[config.mk]
export PLATFORM = asap7
export DESIGN_NAME = axi_wr_burst_ctrl
export DESIGN_NICKNAME = d
export VERILOG_FILES = /design/src/rtl/axi_wr_burst_ctrl.sv
export SDC_FILE = /design/constraint.sdc
export NUM_CORES = 1
export LEC_CHECK = 0
export BUFFER_PORTS_ARGS = -buffer_cell BUFx2_ASAP7_75t_R
export CORE_ASPECT_RATIO = 0.6
export CORE_UTILIZATION = 45
export CORNER = TC
export DETAILED_ROUTE_END_ITERATION = 10
export GPL_TIMING_DRIVEN = 1
export PLACE_DENSITY = 0.86
export SYNTH_ARGS = -nofsm -noshare
export SYNTH_HDL_FRONTEND = slang
export SYNTH_SLANG_ARGS = --single-unit
[constraint.sdc]
# times in ps, capacitances in fF
create_clock -name clk -period 296 [get_ports clk]
set_clock_uncertainty 20 [all_clocks]
set_input_delay 59.2 -clock clk [delete_from_list [all_inputs] [get_ports clk]]
set_output_delay 59.2 -clock clk [all_outputs]
set_load 5 [all_outputs]
[src/rtl/axi_wr_burst_ctrl.sv]
// axi_wr_burst_ctrl
// AXI4 master-side write-burst sequencer for a single local requester.
// It accepts one burst command, then runs AW, W and B strictly in that order.
// A beat counter generates WLAST. Completion is reported as a one-cycle
// done_valid pulse, with the burst's BRESP held on done_resp.
//
// Optional build macro: AXI_WR_TIMEOUT_EN
//   Adds a B-response watchdog. If no BVALID arrives within TIMEOUT_CYC
//   cycles in RESP, the burst completes with done_resp = SLVERR (2'b10).
//   Without the macro, RESP waits indefinitely.
//
// Ports
//   clk, rst                     clock; asynchronous active-high reset
//   req_valid/req_ready          command handshake
//   req_addr/req_len/req_id      burst address, beats-1, AXI ID
//   wd_valid/wd_ready            local write-data beat handshake
//   wd_data/wd_strb              local write data and byte strobes
//   done_valid/done_resp         completion pulse and held BRESP
//   AW*/W*/B*                    AXI4 write channels (BID is ignored)
module axi_wr_burst_ctrl #(
  parameter int unsigned ADDR_W      = 32,
  parameter int unsigned DATA_W      = 32,
  parameter int unsigned LEN_W       = 4,
  parameter int unsigned ID_W        = 4,
  parameter int unsigned TIMEOUT_CYC = 255
) (
  input  logic                  clk,
  input  logic                  rst,
  input  logic                  req_valid,
  output logic                  req_ready,
  input  logic [ADDR_W-1:0]     req_addr,
  input  logic [LEN_W-1:0]      req_len,
  input  logic [ID_W-1:0]       req_id,
  input  logic                  wd_valid,
  output logic                  wd_ready,
  input  logic [DATA_W-1:0]     wd_data,
  input  logic [DATA_W/8-1:0]   wd_strb,
  output logic                  done_valid,
  output logic [1:0]            done_resp,
  output logic [ID_W-1:0]       AWID,
  output logic [ADDR_W-1:0]     AWADDR,
  output logic [7:0]            AWLEN,
  output logic [2:0]            AWSIZE,
  output logic [1:0]            AWBURST,
  output logic                  AWVALID,
  input  logic                  AWREADY,
  output logic [DATA_W-1:0]     WDATA,
  output logic [DATA_W/8-1:0]   WSTRB,
  output logic                  WLAST,
  output logic                  WVALID,
  input  logic                  WREADY,
  input  logic [ID_W-1:0]       BID,
  input  logic [1:0]            BRESP,
  input  logic                  BVALID,
  output logic                  BREADY
);

  typedef enum logic [1:0] {S_IDLE, S_ADDR, S_DATA, S_RESP} state_t;

  state_t              r_state;
  state_t              w_next;
  logic [ADDR_W-1:0]   r_addr;
  logic [LEN_W-1:0]    r_len;
  logic [ID_W-1:0]     r_id;
  logic [LEN_W-1:0]    r_cnt;
  logic                r_done_valid;
  logic [1:0]          r_done_resp;
  logic                w_w_hs;
  logic                w_last;
  logic                w_timeout;
  logic                w_unused_bid;

  assign w_unused_bid = ^BID;

  assign w_w_hs = (r_state == S_DATA) && wd_valid && WREADY;
  assign w_last = (r_state == S_DATA) && (r_cnt == r_len);

`ifdef AXI_WR_TIMEOUT_EN
  localparam int unsigned WD_W = $clog2(TIMEOUT_CYC + 1);
  logic [WD_W-1:0] r_wdog;

  // Held at zero outside RESP, so it always starts from zero on entry.
  always_ff @(posedge clk or posedge rst) begin
    if (rst) begin
      r_wdog <= '0;
    end else if (r_state != S_RESP) begin
      r_wdog <= '0;
    end else begin
      r_wdog <= r_wdog + 1'b1;
    end
  end

  // Fires in the TIMEOUT_CYC-th RESP cycle; done_valid follows one cycle later.
  assign w_timeout = (r_state == S_RESP) && !BVALID &&
                     (r_wdog == WD_W'(TIMEOUT_CYC - 1));
`else
  localparam int unsigned unused_timeout_cyc = TIMEOUT_CYC;
  assign w_timeout = 1'b0;
`endif

  always_comb begin
    w_next = r_state;
    case (r_state)
      S_IDLE:  if (req_valid)            w_next = S_ADDR;
      S_ADDR:  if (AWREADY)              w_next = S_DATA;
      S_DATA:  if (w_w_hs && w_last)     w_next = S_RESP;
      S_RESP:  if (BVALID || w_timeout)  w_next = S_IDLE;
      default:                           w_next = S_IDLE;
    endcase
  end

  always_ff @(posedge clk or posedge rst) begin
    if (rst) begin
      r_state      <= S_IDLE;
      r_addr       <= '0;
      r_len        <= '0;
      r_id         <= '0;
      r_cnt        <= '0;
      r_done_valid <= 1'b0;
      r_done_resp  <= '0;
    end else begin
      r_state <= w_next;
      if ((r_state == S_IDLE) && req_valid) begin
        r_addr <= req_addr;
        r_len  <= req_len;
        r_id   <= req_id;
      end
      if (w_w_hs) begin
        r_cnt <= w_last ? '0 : r_cnt + 1'b1;
      end
      r_done_valid <= (r_state == S_RESP) && (BVALID || w_timeout);
      if ((r_state == S_RESP) && BVALID) begin
        r_done_resp <= BRESP;
      end else if (w_timeout) begin
        r_done_resp <= 2'b10;
      end
    end
  end

  assign req_ready  = (r_state == S_IDLE);
  assign done_valid = r_done_valid;
  assign done_resp  = r_done_resp;

  assign AWID    = r_id;
  assign AWADDR  = r_addr;
  assign AWLEN   = 8'(r_len);
  assign AWSIZE  = 3'($clog2(DATA_W / 8));
  assign AWBURST = 2'b01;
  assign AWVALID = (r_state == S_ADDR);

  assign WDATA    = wd_data;
  assign WSTRB    = wd_strb;
  assign WLAST    = w_last;
  assign WVALID   = (r_state == S_DATA) && wd_valid;
  assign wd_ready = (r_state == S_DATA) && WREADY;

  assign BREADY = (r_state == S_RESP);

endmodule

== Word level (Yosys, flattened, before mapping) ==
Cells that the tools add are included.

* Input port bits: 89
* Register bits: 49
* Word-level logic and storage cells: 32
* Output and inout port bits: 94

* Add/sub/neg operators: 1
* Eq/ne operators: 8
* Reduce and logical (&&, ||, !) cells: 9
* Mux-type cells: 7

{| class="wikitable"
|+ Operators with widths
! kind !! count
|-
| 2-bit two-way mux || 5
|-
| 2-bit case mux with 4 select lines || 1
|-
| 1-bit logical AND || 7
|-
| 4-bit by 1-bit adder with 4-bit output, second input constant || 1
|-
| 2-bit == test, second input constant || 2
|-
| 4-bit == test || 1
|-
| 4-bit two-way mux || 1
|-
| 2-bit by 1-bit inequality test with 1-bit output, second input constant || 2
|-
| 2-bit inequality test, second input constant || 2
|-
| 4-bit AND reduction || 1
|-
| 2-bit by 1-bit == test with 1-bit output, second input constant || 1
|-
| 2-bit logical NOT || 1
|}

== Logic depth before layout (Yosys ltp) ==
* Depth in word-level cells: 6
* Mapped depth: 5
* Gate-level depth less buffers: 4

== Worst setup path before layout ==
Ideal clock, no wire load.

* Path kind: register to output
* From: register r_cnt[1]
* To: output WLAST
* Required time: 216.8 ps
* Stages on the path, launching flop included: 5
* Path buffers: 0
* Path slack: 26.9 ps
* Data arrival time: 189.9 ps
* Cell sequence: DFFASRHQNx1 XOR2x2 AO221x1 OR3x1 INVx1

* Word-level cells in the longest chain between the ends: 2

{| class="wikitable"
|+ Ends and longest elaborated chain
! item !! line !! RTL
|-
| start: declaration || 65 || <nowiki>logic [LEN_W-1:0] r_cnt;</nowiki>
|-
| start signal: assignment || 129 || <nowiki>r_cnt <= w_last ? '0 : r_cnt + 1'b1;</nowiki>
|-
| 4-bit == test || 76 || <nowiki>assign w_last = (r_state == S_DATA) && (r_cnt == r_len);</nowiki>
|-
| 1-bit logical AND || 76 ||
|-
| end: declaration || 49 || <nowiki>output logic WLAST,</nowiki>
|}

Every way passes these cells.

== Final worst setup path ==
* From: register r_len[2]
* To: output WLAST

* Word-level cells in the longest chain between the ends: 2

{| class="wikitable"
|+ Ends and longest elaborated chain
! item !! line !! RTL
|-
| start: declaration || 63 || <nowiki>logic [LEN_W-1:0] r_len;</nowiki>
|-
| start signal: assignment || 125 || <nowiki>r_len <= req_len;</nowiki>
|-
| 4-bit == test || 76 ||
|-
| 1-bit logical AND || 76 ||
|}

Every way passes these cells.

==> metrics <==
Initial Util 46.8%; Setup WS post-layout -33.9 ps; register bit total from synthesis 49; peak per-stage delay on the critical path ~70 ps; Levels on crit path 5; Setup crit start kind flop; WP data required 217 ps; synthesized area about 37 µm²; vias in the first global route 2685; worst slack, placed 17.9 ps; Hold Slack 2.49 ps; CP arrival about 250 ps; DIE HEIGHT 9.00 µm; Setup CP Type reg -> out; Synth Instances about 280; post-synthesis average cell area ~0.13 µm²; cell mode on critical path OR3x1; width of the die about 14 µm; post-DP HPWL about 600 µm; n_diodes 0; actual slew at the worst max-slew pin roughly 100 ps; top cells by count, synth BUFx2, INVx1, DFFASRHQNx1, OA21x2, AO21x1; Hold Path Class in -> reg; final hold violation count 0; top-area cell type share of the netlist area approximately half; CTS Root Cell BUFx4; 1st-iter DRT viols 48; FF-to-FF setup slack between 10 and 15 ps; Worst-Skew Late Latency roughly 57 ps; most common cell in the synthesized netlist BUFx2; via count between 2000 and 3000; CTS buffer count 5; Tmin final around 330 ps; CP max-delay cell DFFASRHQNx1; CP Capture Type output port; Worst slew margin between 60% and 70%; TritonRoute pass-1 iters 4; ys async rst share between 90% and 100%; IO Pins ~180; final wirelength 830 µm; Ys Warns 1; Power Dens Cells 25600 nW/µm²; Layout Nets between 500 and 600; P&R area growth vs syn 31.7%; worst-path fanout max 2; # DRC 0; total grt overflow 0; Final Wtd Congestion 0.531; die area around 120 µm²; total power approximately 1.2 mW; CTS sink cnt 49; Tcrit/Tclk final 111%; WL M3 360 µm; failing checks setup timing; Hold Crit Start req_len[3]; LEAKAGE 33.1 nW; status finished, violations left; CTS tree built; clk buf depth 2; GRT Resource Usage Total 7.91%; cells taking the most area after synthesis DFFASRHQNx1, OA21x2, BUFx2, AO21x1, INVx1; M2 wire length a little over 300 µm; Top delay family on crit path flip-flops; peak supply drop approximately 4.5 mV; register area share after synthesis between 50% and 60%; worst path buffer plus inverter count 2; first-pass GRT wire length 1230 µm; CTS clk-pin slew, worst paths around 27 ps; port bufs 97; Final Max Tran Viols 0; crit path from r_len[2]; Worst R2R End r_cnt[1]; crit path cell chain XOR2x2 -> OR3x1 -> OR3x1 -> INVx1 -> BUFx3; Vias/cell roughly 6.2; ys flop type DFFASRHQNx1; post-synthesis cell type count 26; CORE AREA 78.4 µm²; Max Fclk around 3.0 GHz; largest net degree at the start of global routing 29; final setup vio count 4; CTS H-tree lvls 2; share of cells above drive strength 1 between 50% and 60%; worst r2r path cells 6; cell accounting for the most synthesized area DFFASRHQNx1; Placement Rows 25; WL M4 about 120 µm; RSZ-0062 raised after global routing yes; Avg WL per Cell about 1.7 µm; DRT antenna net count 0; Worst R2R Start r_state[1]; Max-Cap Viols 0; Setup crit end WLAST
-- stage by stage --
step / cell area (µm²) / std cells / TNS, ps / utilization (%)
after CTS: 45.9 / 446 / -53.8 / 58.5
after floorplan: 39.1 / 334 / 0 / -
final: 48.3 / 478 / -48.3 / 61.7
after detailed placement: 44.2 / 432 / 0 / 56.4
after global placement: 44.2 / 432 / 0 / 56.4
after global routing: 48.3 / 478 / -92.1 / 61.7
-- worst min-delay path by stage --
stage / to / slack [ps] / depth (start not counted)
after floorplan: AWADDR[0] / 50 / 1
after global placement: done_resp[1] / 52 / 2
after detailed placement: done_resp[1] / 53 / 2
after CTS: r_len[1] / 0.05 / 2
after global routing: r_len[3] / 0.3 / 2
final: r_len[3] / 2 / 2
-- cells in the final DEF (no fill, tap or decap), drive strengths merged, types with 2 or more instances in the layout --
cell type	count
TIEHI	51
AND2	5
AND3	4
INV	53
AO21	41
XOR2	3
OR4	2
OR2	3
OA21	44
TIELO	7
OR3	4
BUF	152
NAND2	3
DFFASRHQN	49
-- flip-flops by register name, summed over array words and instances, names as in the netlist --
register / cells
done_resp: 2
r_len: 4
AWADDR: 32
r_state: 2
AWID: 4
r_cnt: 4
done_valid: 1
-- kinds of logic after synthesis --
family	count (synthesis)	synth area share, %
AO/OA/AOI/OAI	89	23.5
AND/OR/NAND/NOR	23	5.72
XOR/XNOR	4	1.75
buffers and inverters	111	18.2
flip-flops	49	50.6
other	2	0.238
-- metal layers --
metal / vias to the layer above / part of all wire, % / global-route usage, %
M1: 1068 / - / -
M2: 1533 / 37 / 18.1
M3: 237 / 43 / 13.5
M4: 95 / 14 / 4.90
M5: 24 / 4.9 / 2.25
M6: 0 / 0.48 / 0.699
M7: - / 0 / 0
-- power by group --
group | internal (mW) | switching, mW | total, mW
registers | 0.346 | 0.0381 | 0.384
logic | 0.343 | 0.405 | 0.748
clock network | 0.0467 | 0.0588 | 0.106
-- worst reg2reg max path, stage delays in order, from the launching register on --
cell and delay (ps):
DFFASRHQNx1 75, BUFx3 32, BUFx6f 20, BUFx3 21
OR4x1 43, XOR2x2 39, AND2x2 20
-- final cells by class --
| type | count | area [µm²] |
|---|---|---|
| clock inverter | 1 | 0.0729 |
| sequential | 49 | 18.6 |
| tap | 50 | 1.46 |
| multi-input combinational | 116 | 11.5 |
| inverter | 52 | 2.33 |
| tie | 58 | 2.54 |
| fill | 417 | 30.0 |
| timing repair buffer | 145 | 11.1 |
| clock buffer | 7 | 0.758 |
-- what timing repair did --
item | CTS | global route
gates resized for setup | 13 | 3
hold endpoints to repair | 10 | 31
hold buffers | 2 | 31
setup buffers | 4 | 1
pin swaps | 3 | 2
setup endpoints to repair | 5 | 6
(Power assumes the default switching activity.)
